===== src/rtl/sound_sequencer.sv =====
// rtl/sound_sequencer.sv - event-triggered melody sequencer driving a tone generator
module sound_sequencer #(
  parameter int NUM_EVENTS = 4,
  parameter int MAX_NOTES  = 4,
  parameter int NOTE_W     = 4,
  parameter int DUR_W      = 5,
  parameter int TICK_DIV   = 16,
  localparam int EV_W = (NUM_EVENTS > 1) ? $clog2(NUM_EVENTS) : 1,
  localparam int ST_W = (MAX_NOTES > 1) ? $clog2(MAX_NOTES) : 1,
  localparam int AW   = (NUM_EVENTS * MAX_NOTES > 1) ? $clog2(NUM_EVENTS * MAX_NOTES) : 1
) (
  input  logic                  clk,
  input  logic                  rst_n,
  input  logic [NUM_EVENTS-1:0] event_in,
  input  logic                  tbl_we,
  input  logic [AW-1:0]         tbl_addr,
  input  logic [NOTE_W-1:0]     tbl_note,
  input  logic [DUR_W-1:0]      tbl_dur,
  output logic                  enabled,
  output logic [NOTE_W-1:0]     divisor,
  output logic                  busy,
  output logic [EV_W-1:0]       active_event,
  output logic                  done
);

  localparam int DEPTH = NUM_EVENTS * MAX_NOTES;
  localparam int TW    = (TICK_DIV > 1) ? $clog2(TICK_DIV) : 1;

  localparam logic [TW-1:0]    TICK_LAST = TW'(TICK_DIV - 1);
  localparam logic [TW-1:0]    TICK_ONE  = TW'(1);
  localparam logic [ST_W-1:0]  STEP_LAST = ST_W'(MAX_NOTES - 1);
  localparam logic [ST_W-1:0]  STEP_ONE  = ST_W'(1);
  localparam logic [DUR_W-1:0] DUR_ONE   = DUR_W'(1);
  localparam logic [AW:0]      DEPTH_EXT = (AW + 1)'(DEPTH);

  typedef enum logic {
    S_IDLE = 1'b0,
    S_PLAY = 1'b1
  } state_t;

  // Event input conditioning
  logic [NUM_EVENTS-1:0] sync1;
  logic [NUM_EVENTS-1:0] sync2;
  logic [NUM_EVENTS-1:0] prev;
  logic [NUM_EVENTS-1:0] armed;
  logic [1:0]            prime;
  logic [NUM_EVENTS-1:0] trig;

  // Note table
  logic [NOTE_W-1:0] note_mem [DEPTH];
  logic [DUR_W-1:0]  dur_mem  [DEPTH];

  // Arbitration and load selection
  logic            win_valid;
  logic [EV_W-1:0] win_idx;
  logic            take_trig;
  logic            tick;
  logic            last_step;
  logic [EV_W-1:0] load_ev;
  logic [ST_W-1:0] load_step;
  logic [AW-1:0]   rd_addr;
  logic [NOTE_W-1:0] ld_note;
  logic [DUR_W-1:0]  ld_dur;

  // Sequencer state
  state_t            state, state_d;
  logic [TW-1:0]     tick_cnt, tick_d;
  logic [DUR_W-1:0]  dur_cnt, dur_d;
  logic [ST_W-1:0]   step, step_d;
  logic              enabled_d;
  logic [NOTE_W-1:0] divisor_d;
  logic              busy_d;
  logic [EV_W-1:0]   active_d;
  logic              done_d;
  logic              do_load;

  // Two-flop synchroniser plus previous-value flop for rising-edge detection.
  // A channel is armed only after its synchronised level has been seen low
  // once the pipeline is primed, so a level already high at reset release
  // never counts as a new edge.
  always_ff @(posedge clk or negedge rst_n) begin
    if (!rst_n) begin
      sync1 <= '0;
      sync2 <= '0;
      prev  <= '0;
      armed <= '0;
      prime <= '0;
    end else begin
      sync1 <= event_in;
      sync2 <= sync1;
      prev  <= sync2;
      prime <= {prime[0], 1'b1};
      if (prime[1]) begin
        armed <= armed | ~sync2;
      end
    end
  end

  assign trig = sync2 & ~prev & armed;

  // Lowest set trigger index wins; the rest are dropped.
  always_comb begin
    win_valid = 1'b0;
    win_idx   = '0;
    for (int i = NUM_EVENTS - 1; i >= 0; i--) begin
      if (trig[i]) begin
        win_valid = 1'b1;
        win_idx   = EV_W'(i);
      end
    end
  end

  // Registered table writes; out-of-range addresses are discarded.
  always_ff @(posedge clk or negedge rst_n) begin
    if (!rst_n) begin
      for (int i = 0; i < DEPTH; i++) begin
        note_mem[i] <= '0;
        dur_mem[i]  <= '0;
      end
    end else if (tbl_we && ({1'b0, tbl_addr} < DEPTH_EXT)) begin
      note_mem[tbl_addr] <= tbl_note;
      dur_mem[tbl_addr]  <= tbl_dur;
    end
  end

  // Decide which table entry a load would read this cycle.
  always_comb begin
    take_trig = win_valid && ((state == S_IDLE) || (win_idx <= active_event));
    tick      = (tick_cnt == TICK_LAST);
    last_step = (step == STEP_LAST);
    load_ev   = take_trig ? win_idx : active_event;
    load_step = take_trig ? '0 : (step + STEP_ONE);
    rd_addr   = AW'(int'(load_ev) * MAX_NOTES + int'(load_step));
    ld_note   = note_mem[rd_addr];
    ld_dur    = dur_mem[rd_addr];
  end

  // Next-state logic: a trigger outranks the natural advance of the melody.
  always_comb begin
    state_d   = state;
    enabled_d = enabled;
    divisor_d = divisor;
    busy_d    = busy;
    active_d  = active_event;
    done_d    = 1'b0;
    tick_d    = tick_cnt;
    dur_d     = dur_cnt;
    step_d    = step;
    do_load   = 1'b0;

    if (take_trig) begin
      do_load = 1'b1;
    end else if (state == S_PLAY) begin
      if (tick) begin
        tick_d = '0;
        if (dur_cnt == DUR_ONE) begin
          if (last_step) begin
            state_d   = S_IDLE;
            enabled_d = 1'b0;
            divisor_d = '0;
            busy_d    = 1'b0;
            dur_d     = '0;
            step_d    = '0;
            done_d    = 1'b1;
          end else begin
            do_load = 1'b1;
          end
        end else begin
          dur_d = dur_cnt - DUR_ONE;
        end
      end else begin
        tick_d = tick_cnt + TICK_ONE;
      end
    end

    if (do_load) begin
      if (ld_dur == '0) begin
        // End marker: a natural advance reports completion, a trigger does not.
        state_d   = S_IDLE;
        enabled_d = 1'b0;
        divisor_d = '0;
        busy_d    = 1'b0;
        tick_d    = '0;
        dur_d     = '0;
        step_d    = '0;
        done_d    = ~take_trig;
      end else begin
        state_d   = S_PLAY;
        divisor_d = ld_note;
        enabled_d = (ld_note != '0);
        busy_d    = 1'b1;
        active_d  = load_ev;
        dur_d     = ld_dur;
        tick_d    = '0;
        step_d    = load_step;
      end
    end
  end

  // State, counters and registered outputs.
  always_ff @(posedge clk or negedge rst_n) begin
    if (!rst_n) begin
      state        <= S_IDLE;
      tick_cnt     <= '0;
      dur_cnt      <= '0;
      step         <= '0;
      enabled      <= 1'b0;
      divisor      <= '0;
      busy         <= 1'b0;
      active_event <= '0;
      done         <= 1'b0;
    end else begin
      state        <= state_d;
      tick_cnt     <= tick_d;
      dur_cnt      <= dur_d;
      step         <= step_d;
      enabled      <= enabled_d;
      divisor      <= divisor_d;
      busy         <= busy_d;
      active_event <= active_d;
      done         <= done_d;
    end
  end

endmodule


===== config.mk =====
export PLATFORM = ihp-sg13g2
export DESIGN_NAME = sound_sequencer
export DESIGN_NICKNAME = d
export VERILOG_FILES = /design/src/rtl/sound_sequencer.sv
export SDC_FILE = /design/constraint.sdc
export NUM_CORES = 1
export LEC_CHECK = 0
export BUFFER_PORTS_ARGS = -buffer_cell sg13g2_buf_4
export CAP_MARGIN = 20
export CORE_ASPECT_RATIO = 1.4
export CORE_MARGIN = 20
export CORE_UTILIZATION = 48
export CTS_BUF_LIST = sg13g2_buf_2 sg13g2_buf_4 sg13g2_buf_8
export DETAILED_ROUTE_END_ITERATION = 8
export PLACE_DENSITY_LB_ADDON = 0.1
export SYNTH_ARGS = -nofsm -noshare
export SYNTH_HDL_FRONTEND = slang
export SYNTH_SLANG_ARGS = --single-unit

===== constraint.sdc =====
create_clock -name clk -period 5.7 [get_ports clk]
set_input_delay 0 -clock clk [delete_from_list [all_inputs] [get_ports clk]]
set_output_delay 0 -clock clk [all_outputs]
set_load 0.02 [all_outputs]

==> flow_summary_export.csv, run 1 <==
group,metric,value,unit
outcome,status,"complete, but fails checks",
outcome,violations,"fanout limit",
power_and_ir_drop,ir_drop,0.00351,V
power_and_ir_drop,p_leak,1.04,µW
synthesis,synth_area_per_cell,21.4,µm²
floorplan,core_area,32600,µm²
floorplan,taps,0,
placement,port_buffers,28,
placement,hpwl,23700,µm
worst_setup_path,worst-path-max-fanout,8,
global_routing,grt_usage,0.0856,
synthesis,ys.flop_type,"dfrbpq_1",
final_layout,nets,879,
synthesis,yosys.area.top_type,"dfrbpq_1",
synthesis,synth_seq_area_share,0.558,
final_layout,fill_cells,1709,
synthesis,synthSimpleGateAreaFrac,0.105,
timing,setup_viol,0,
synthesis,synth_fp_nets,770,
floorplan,die_h,256,µm
timing,clock_skew,0.00535,ns
timing,rsz0062_at_grt,"no",
clock_network,cts_made_buffers,49,
worst_setup_path,reg2reg_depth,11,
route,wl,31500,µm
power_and_ir_drop,power,4090,µW
floorplan,io_pins,29,
global_routing,antenna_found_initial,0,
power_and_ir_drop,power.internal,3180,µW
floorplan,row_count,56,
timing,fmax,0.341,GHz
synthesis,synth.mux.area_fraction,0.211,
power_and_ir_drop,switching_share,0.223,
synthesis,ys_ff_latch,183,
worst_setup_path,cp.required,5.87,ns
global_routing,grt_max_degree,17,
timing,finalMaxSlewViolations,0,
job,maxCapViolCount,0,
global_routing,grt_pass1_wl,47800,µm
worst_setup_path,start_kind,"register",
route,remaining_drc_errors,0,
synthesis,synth.area.top_cells,"dfrbpq_1, mux2_1, mux4_1",
placement,gp_congestion,0.498,
synthesis,syn_inst,750,
placement,dp_slack,2.79,ns
synthesis,synth_xor_area_frac,0.00452,
power_and_ir_drop,p_seq_frac,0.542,
synthesis,yosys.area.top_type_share,0.558,
global_routing,overflow,0,
worst_setup_path,cpMaxStageDelayCell,"nor2_1",
clock_network,clk_latency,0.30,ns
clock_network,cts_tree,"built",
floorplan,die-area,49900,µm²
clock_network,clk_pin_slew,0.03,ns
clock_network,htreeDepth,5,
floorplan,die_x,195,µm
worst_setup_path,critPathMaxStageDelay,0.36,ns
clock_network,cts.path.max_buffers,3,
timing,worst_slew_pin_slew,0.763,ns
final_layout,antenna_cells,0,
worst_setup_path,worstPathCellList,"buf_1 -> nand2b_1 -> a221oi_1 -> a21oi_1 -> buf_1 -> nor2_1 -> mux4_1 -> nand2_1 -> nand4_1 -> nor3_2 -> o21ai_1",
worst_setup_path,arrival,3.10,ns
route,first_pass_iters,5,
route,drt_iter0_markers,303,
timing,min_period,2.93,ns
synthesis,synth-compound-area-share,0.0709,
route,final_antenna_net_count,0,
timing,fin_setup_tns,0,ns
worst_hold_path,hold_depth,4,
final_layout,area_growth,11.5,%
final_layout,layout-drive-gt1-share,0.0935,
timing,layout_setup_ws,2.77,ns
synthesis,synth.distinct_cells,36,
clock_network,root_buffer,"buf_8",
clock_network,cts_setup_buffers,0,
synthesis,ys_warn_count,1,
global_routing,grt_pass1_vias,6367,
clock_network,cts_hold_buf,13,
timing,finalHoldViolCount,0,
timing,drv_fanout,1,
route,route.vias.total,6173,
power_and_ir_drop,p_sw,911,µW
power_and_ir_drop,powerDensity,229,nW/µm²
clock_network,postCtsResizedCells,0,
floorplan,start_util,0.492,
synthesis,synth_comb_area_leader,"multiplexers",
worst_setup_path,critical_path.most_common_cell,"buf_1",
route,vias_per_cell,7.13,
power_and_ir_drop,power_frac_comb,0.214,
worst_hold_path,hold_path.class,"input port to register",
worst_setup_path,endpoint_kind,"register",
worst_setup_path,reg2reg_slack,2.77,ns
clock_network,cts.sinks,183,
worst_setup_path,criticalPathCategory,"register to register",
timing,min_period_over_period,0.515,
route,wire_per_inst,36.4,µm
timing,maxSlewHeadroom,0.696,
synthesis,synth_area,16100,µm²
power_and_ir_drop,p_clk_frac,0.244,
## cell families after synthesis
logic type             after synthesis
AND/OR/NAND/NOR                    187
buffers and inverters              105
other                                1
multiplexers                       156
AO/OA/AOI/OAI                      113
XOR/XNOR                             5
flip-flops                         183
## synthesized netlist by cell type, types with 13 or more instances
| cell | instances |
|---|---|
| nor2b_1 | 13 |
| inv_1 | 35 |
| a21oi_1 | 21 |
| buf_1 | 51 |
| dfrbpq_1 | 183 |
| buf_2 | 14 |
| mux4_1 | 28 |
| nor2_1 | 27 |
| nor3_1 | 13 |
| mux2_1 | 128 |
| o21ai_1 | 61 |
| nand2_1 | 54 |
| nand3_1 | 23 |
## state kept, by name, summed over array words and instances, names as in the netlist, 4 cells and up
name	count
dur_mem	80
note_mem	64
prev	4
dur_cnt	5
sync1	4
armed	4
tick_cnt	4
sync2	4
divisor	4
## final timing paths
check / startpoint / to
worst max-delay path: state$_DFF_PN0_ / step[1]$_DFFE_PN0P_
max in group asynchronous: rst_n / dur_mem[26]$_DFFE_PN0P_
worst min-delay path: tbl_dur[3] / dur_mem[78]$_DFFE_PN0P_
min in group asynchronous: rst_n / note_mem[25]$_DFFE_PN0P_
worst max register to register: state$_DFF_PN0_ / step[1]$_DFFE_PN0P_
worst min register to register: sync1[0]$_DFF_PN0_ / sync2[0]$_DFF_PN0_
## area by class of cell
class	instances	area [µm²]	area share
flip-flops and latches	183	8960	0.501
inverters	35	191	0.0106
clock inverters	9	49.0	0.00274
multi-input cells	461	6290	0.351
repair buffers	128	1250	0.0698
tie cells	1	7.26	0.000405
clock buffers	49	1160	0.0646
## stage by stage
stage               instances  instance area [µm²]   util  hold slack (ns)
floorplan                 750                16100      -           0.0322
global placement          795                16500  0.505           0.0921
detailed placement        795                16500  0.505           0.0921
CTS                       866                17900  0.549          0.00992
global route              866                17900  0.549           0.0252
finish                    866                17900  0.549           0.0287
## placed cells by master, fill, tap and decap left out, types with 2 or more instances in the layout
cell type,n
or2_1,3
nor2b_1,13
buf_4,28
and3_1,6
a221oi_1,9
o21ai_1,61
nand2_1,54
nand3_1,23
or4_1,3
mux4_1,28
a22oi_1,9
a21oi_1,21
dfrbpq_1,183
xor2_1,2
and4_1,5
inv_1,44
nor2_1,27
buf_8,49
nor3_1,13
dlygate4sd3_1,13
nand2b_1,8
nand3b_1,8
xnor2_1,3
and2_1,6
nor4_1,6
a21o_1,12
mux2_1,128
nand4_1,8
buf_1,87
## per-layer routing
layer / wire length (µm) / global-route usage / vias up / share of wire
Metal3: 13300 / 0.127 / 168 / 0.42
Metal5: 5 / 0 / - / 0.00016
Metal4: 1230 / 0.000987 / 2 / 0.039
Metal2: 17000 / 0.227 / 2946 / 0.54
Metal1: - / - / 3057 / -
## worst max-delay path, delay by kind of cell (launching register included)
family                 cells  cell delay [ns]
and+or+nand+nor            5             1.17
AOI/OAI and AO/OA          3             0.72
buffers and inverters      2             0.34
muxes                      1             0.33
DFF                        1             0.22
## power groups by stage
stage	combinational, µW	clock [µW]	sequential, µW
global route	948	1060	2240
global placement	853	0	2220
finish	875	998	2220
CTS	874	1000	2220
floorplan	664	0	2200
detailed placement	863	0	2230
(Power assumes the default switching activity.)
==> run 2: changes to the inputs <==
- clock period: 5.7 -> 2.7 ns (I/O delays scaled with it)
==> flow_summary_export.csv, run 2 (synthesized netlist as in run 1, its figures left out) <==
group,metric,value,unit
outcome,status,"complete, but fails checks",
outcome,violations,"fanout limit",
global_routing,grt_use_metal4,0.00960,
route,wl,32200,µm
clock_network,clk_latency,0.32,ns
worst_hold_path,hold_start,"tbl_dur[2]",
global_routing,grt_pass1_wl,49400,µm
timing,min_period_over_period,0.914,
worst_hold_path,hold_depth,3,
final_layout,largest_reg_flops,80,
floorplan,io_pins,29,
global_routing,grt_max_degree,17,
final_layout,multi_input_area,6290,µm²
worst_setup_path,criticalPathCategory,"register to register",
worst_hold_path,hold_path.class,"input port to register",
timing,worst_slew_pin_slew,0.763,ns
placement,dp_slack,0.283,ns
final_layout,layout_commonest_cell,"dfrbpq_1",
power_and_ir_drop,ir_drop,0.00737,V
timing,setup_viol,0,
global_routing,busiest_layer,"Metal2",
final_layout,layout-drive-gt1-share,0.101,
timing,maxSlewHeadroom,0.696,
worst_setup_path,reg2reg_from,"state$_DFF_PN0_",
worst_setup_path,reg2reg_slack,0.23,ns
route,vias_per_cell,7.21,
global_routing,grt_pass1_vias,6615,
worst_setup_path,start_kind,"register",
final_layout,top_register,"dur_mem",
worst_hold_path,holdPathEnd,"dur_mem[77]$_DFFE_PN0P_",
route,first_pass_iters,4,
timing,clock_skew,0.0109,ns
worst_setup_path,endpoint_kind,"register",
worst_setup_path,reg2reg_depth,11,
global_routing,antenna_found_initial,0,
timing,finalHoldViolCount,0,
route,remaining_drc_errors,0,
final_layout,regArea,8960,µm²
clock_network,cts_made_buffers,49,
route,wire_per_inst,36.7,µm
timing,finalMaxSlewViolations,0,
worst_setup_path,arrival,2.65,ns
final_layout,largestRegisters,"dur_mem: 80 flops, note_mem: 64 flops, dur_cnt: 5 flops",
global_routing,use_metal3,0.125,
timing,min_period,2.47,ns
floorplan,core_area,32600,µm²
global_routing,grtUsagemetal2,0.232,
worst_setup_path,cp.required,2.88,ns
timing,drv_fanout,1,
worst_setup_path,r2r-end,"enabled$_DFFE_PN0P_",
clock_network,htreeDepth,5,
floorplan,start_util,0.492,
clock_network,cts_tree,"built",
placement,port_buffers,28,
floorplan,die_x,195,µm
floorplan,row_count,56,
final_layout,antenna_cells,0,
final_layout,area_growth,12.1,%
power_and_ir_drop,power,8690,µW
placement,placed_cell_area,16600,µm²
global_routing,overflow,0,
floorplan,die_h,256,µm
floorplan,taps,0,
floorplan,die-area,49900,µm²
global_routing,grt_usage,0.0880,
final_layout,nets,890,
final_layout,design_area,18000,µm²
timing,whs,0.0520,ns
clock_network,cts.sinks,183,
timing,rsz0062_at_grt,"no",
timing,layout_setup_ws,0.233,ns
route,final_antenna_net_count,0,
timing,fin_setup_tns,0,ns
clock_network,root_buffer,"buf_8",
clock_network,postCtsResizedCells,0,
timing,fmax,0.405,GHz
power_and_ir_drop,powerDensity,483,nW/µm²
job,maxCapViolCount,0,
final_layout,fill_cells,1664,
placement,gp_congestion,0.500,
clock_network,clk_pin_slew,0.03,ns
power_and_ir_drop,p_leak,1.04,µW
clock_network,cts.path.max_buffers,3,
route,drt_iter0_markers,391,
final_layout,final_cell_mix,"dfrbpq_1, mux2_1, buf_1, o21ai_1, nand2_1",
placement,hpwl,24300,µm
route,route.vias.total,6321,
worst_setup_path,worst-path-max-fanout,8,
[run 2: cell count changes in the layout (fill, tap and decap cells not counted), sizes merged]
| cell | previous run | this run |
|---|---|---|
| buf | 164 | 175 |
[run 2: cell type report]
type,count,share of cell area
tie cells,1,0.000403
flip-flops and latches,183,0.498
clock buffers,49,0.0642
inverters,35,0.0106
clock inverters,9,0.00272
multi-input cells,461,0.349
repair buffers,139,0.0753
[run 2: worst max path at each step]
stage	start	endpoint	slack (ns)	cells past startpoint
3_5_place_dp	state$_DFF_PN0_	enabled$_DFFE_PN0P_	0.28	11
4_1_cts	state$_DFF_PN0_	enabled$_DFFE_PN0P_	0.25	11
5_1_grt	sync2[3]$_DFF_PN0_	state$_DFF_PN0_	0.13	11
2_1_floorplan	active_event[0]$_DFFE_PN0P_	busy$_DFFE_PN0P_	0.78	13
3_3_place_gp	state$_DFF_PN0_	enabled$_DFFE_PN0P_	0.29	11
6_report	state$_DFF_PN0_	enabled$_DFFE_PN0P_	0.23	11
[run 2: what timing repair did]
item	in CTS	in global routing
hold buffers	13	0
endpoints found under the hold margin	37	0
endpoints found under the setup margin	0	0
setup buffers	0	0
[run 2: worst max-delay path, cell delays in order, from the launching register on]
cell and delay [ns]:
dfrbpq_1 0.22, buf_1 0.18, nor2b_1 0.08, a221oi_1 0.19, or2_1 0.33, buf_1 0.25, buf_1 0.30, mux4_1 0.31
a22oi_1 0.17, a21oi_1 0.11, a21o_1 0.13, o21ai_1 0.08
[run 2: per-layer routing]
metal | part of all wire | up-vias | routed length (µm)
Metal1 | - | 3092 | -
Metal2 | 0.54 | 3034 | 17300
Metal3 | 0.41 | 195 | 13100
Metal4 | 0.056 | 0 | 1790
Metal5 | 0 | - | 0
[run 2: power by group]
part / internal [µW] / switching [µW]
Clock: 1340 / 783
Sequential: 4450 / 248
Combinational: 948 / 924
Total: 6740 / 1950
[run 2: through the flow]
stage	util	cells
floorplan	-	750
global placement	0.509	806
detailed placement	0.509	806
CTS	0.552	877
global route	0.552	877
finish	0.552	877
==> run 3: changes to the inputs <==
- CORE_ASPECT_RATIO: 1.4 -> not set
==> flow_summary_export.csv, run 3 (synthesized netlist as in run 1, its figures left out) <==
group,metric,value,unit
timing,setup_viol,0,
power_and_ir_drop,switching_share,0.226,
worst_setup_path,crit_start,"sync2[3]$_DFF_PN0_",
final_layout,antenna_cells,0,
timing,fin_setup_tns,0,ns
clock_network,cts.path.max_buffers,3,
power_and_ir_drop,ir_drop,0.0142,V
floorplan,die_h,223,µm
timing,min_period_over_period,0.904,
job,maxCapViolCount,0,
clock_network,cts.sinks,183,
power_and_ir_drop,p_sw,1970,µW
global_routing,grt_usage,0.0875,
timing,fmax,0.410,GHz
worst_hold_path,hold_path.class,"input port to register",
final_layout,stdcell_count,879,
placement,gp_congestion,0.495,
route,route.vias.total,6287,
power_and_ir_drop,p_clk_frac,0.244,
floorplan,core_area,32400,µm²
timing,drv_fanout,1,
floorplan,die_x,223,µm
outcome,violations,"fanout limit",
floorplan,start_util,0.496,
timing,rsz0062_at_grt,"no",
final_layout,largest_reg_flops,80,
clock_network,cts_tree,"built",
clock_network,clk_latency,0.31,ns
placement,hpwl,23600,µm
global_routing,overflow,0,
global_routing,grt_pass1_vias,6690,
power_and_ir_drop,p_seq_frac,0.539,
floorplan,row_count,47,
route,vias_per_cell,7.15,
final_layout,area_growth,12.2,%
clock_network,cts_made_buffers,49,
worst_setup_path,cp.required,2.87,ns
floorplan,taps,0,
route,first_pass_iters,4,
worst_setup_path,endpoint_kind,"register",
final_layout,largestRegisters,"dur_mem: 80 flops, note_mem: 64 flops, dur_cnt: 5 flops",
route,final_antenna_net_count,0,
route,wire_per_inst,36.2,µm
placement,placed_cells,806,
worst_setup_path,reg2reg_from,"sync2[3]$_DFF_PN0_",
worst_setup_path,worst-path-max-fanout,8,
clock_network,cts_setup_buffers,0,
timing,finalHoldViolCount,0,
global_routing,grt_max_degree,17,
power_and_ir_drop,power.internal,6730,µW
worst_hold_path,hold_start,"tbl_addr[2]",
global_routing,grt_pass1_wl,49000,µm
final_layout,layout_commonest_cell,"dfrbpq_1",
final_layout,fill_cells,1658,
power_and_ir_drop,powerDensity,483,nW/µm²
route,drt_iter0_markers,330,
final_layout,nets,892,
final_layout,final_cell_mix,"dfrbpq_1, mux2_1, buf_1, o21ai_1, nand2_1",
global_routing,antenna_found_initial,0,
timing,maxSlewHeadroom,0.733,
outcome,status,"complete, but fails checks",
clock_network,htreeDepth,5,
clock_network,root_buffer,"buf_8",
floorplan,die-area,49700,µm²
clock_network,clk_pin_slew,0.03,ns
route,remaining_drc_errors,0,
timing,clock_skew,0.00748,ns
worst_setup_path,arrival,2.61,ns
floorplan,io_pins,29,
timing,worst_slew_pin_slew,0.669,ns
timing,finalMaxSlewViolations,0,
final_layout,top_register,"dur_mem",
power_and_ir_drop,power_frac_comb,0.217,
worst_setup_path,start_kind,"register",
timing,min_period,2.44,ns
final_layout,layout-drive-gt1-share,0.0956,
placement,port_buffers,28,
power_and_ir_drop,p_leak,1.02,µW
route,wl,31800,µm
worst_setup_path,criticalPathCategory,"register to register",
[run 3: power groups by stage]
stage | logic, µW | registers, µW | clock network, µW
global placement | 1820 | 4700 | 0
detailed placement | 1850 | 4720 | 0
CTS | 1880 | 4690 | 2150
finish | 1890 | 4690 | 2120
global route | 2040 | 4740 | 2250
floorplan | 1400 | 4640 | 0
[run 3: metal layers]
layer / vias up / wire [µm] / GRT usage
Metal1: 3088 / - / -
Metal3: 192 / 14900 / 0.148
Metal4: 4 / 1220 / 0.00152
Metal2: 3003 / 15700 / 0.207
Metal5: - / 15 / 0
[run 3: critical path: stages, from the launching register on]
cell	delay (ns)
dfrbpq_1	0.20
nand3b_1	0.15
o21ai_1	0.26
a21oi_2	0.12
nor2_2	0.33
buf_2	0.21
buf_2	0.25
mux4_1	0.31
mux4_1	0.23
nor2_1	0.08
a21o_1	0.12
o21ai_1	0.06
[run 3: final timing paths]
| check | to | slack (ns) | cells after the start |
|---|---|---|---|
| max | enabled$_DFFE_PN0P_ | 0.26 | 11 |
| max in group asynchronous | dur_mem[20]$_DFFE_PN0P_ | 1.53 | 6 |
| max reg2reg | enabled$_DFFE_PN0P_ | 0.26 | 11 |
| min reg2reg | prime[1]$_DFF_PN0_ | 0.19 | 0 |
| min | dur_mem[62]$_DFFE_PN0P_ | 0.05 | 3 |
| min in group asynchronous | note_mem[28]$_DFFE_PN0P_ | 0.29 | 2 |
[run 3: through the flow]
stage	total power, µW	hold slack, ns	area [µm²]	util	setup slack [ns]
global placement	6520	0.0921	16600	0.511	0.375
finish	8700	0.0478	18000	0.556	0.259
floorplan	6040	0.0322	16100	-	0.784
detailed placement	6570	0.0922	16600	0.511	0.264
CTS	8710	0.0193	18000	0.556	0.251
global route	9020	0.0287	18000	0.556	0.0993
[run 3: area by class of cell]
type,instances,area [µm²],area share
flip-flops and latches,183,8960,0.497
multi-input cells,461,6290,0.349
repair buffers,141,1370,0.0759
clock buffers,49,1160,0.0641
inverters,35,191,0.0106
clock inverters,9,49.0,0.00272
tie cells,1,7.26,0.000403
[run 3: repair_timing]
item                       4_1_cts  5_1_grt
hold endpoints to repair        37        0
resized for setup                0        0
hold buffers                    15        0
setup endpoints to repair        0        0
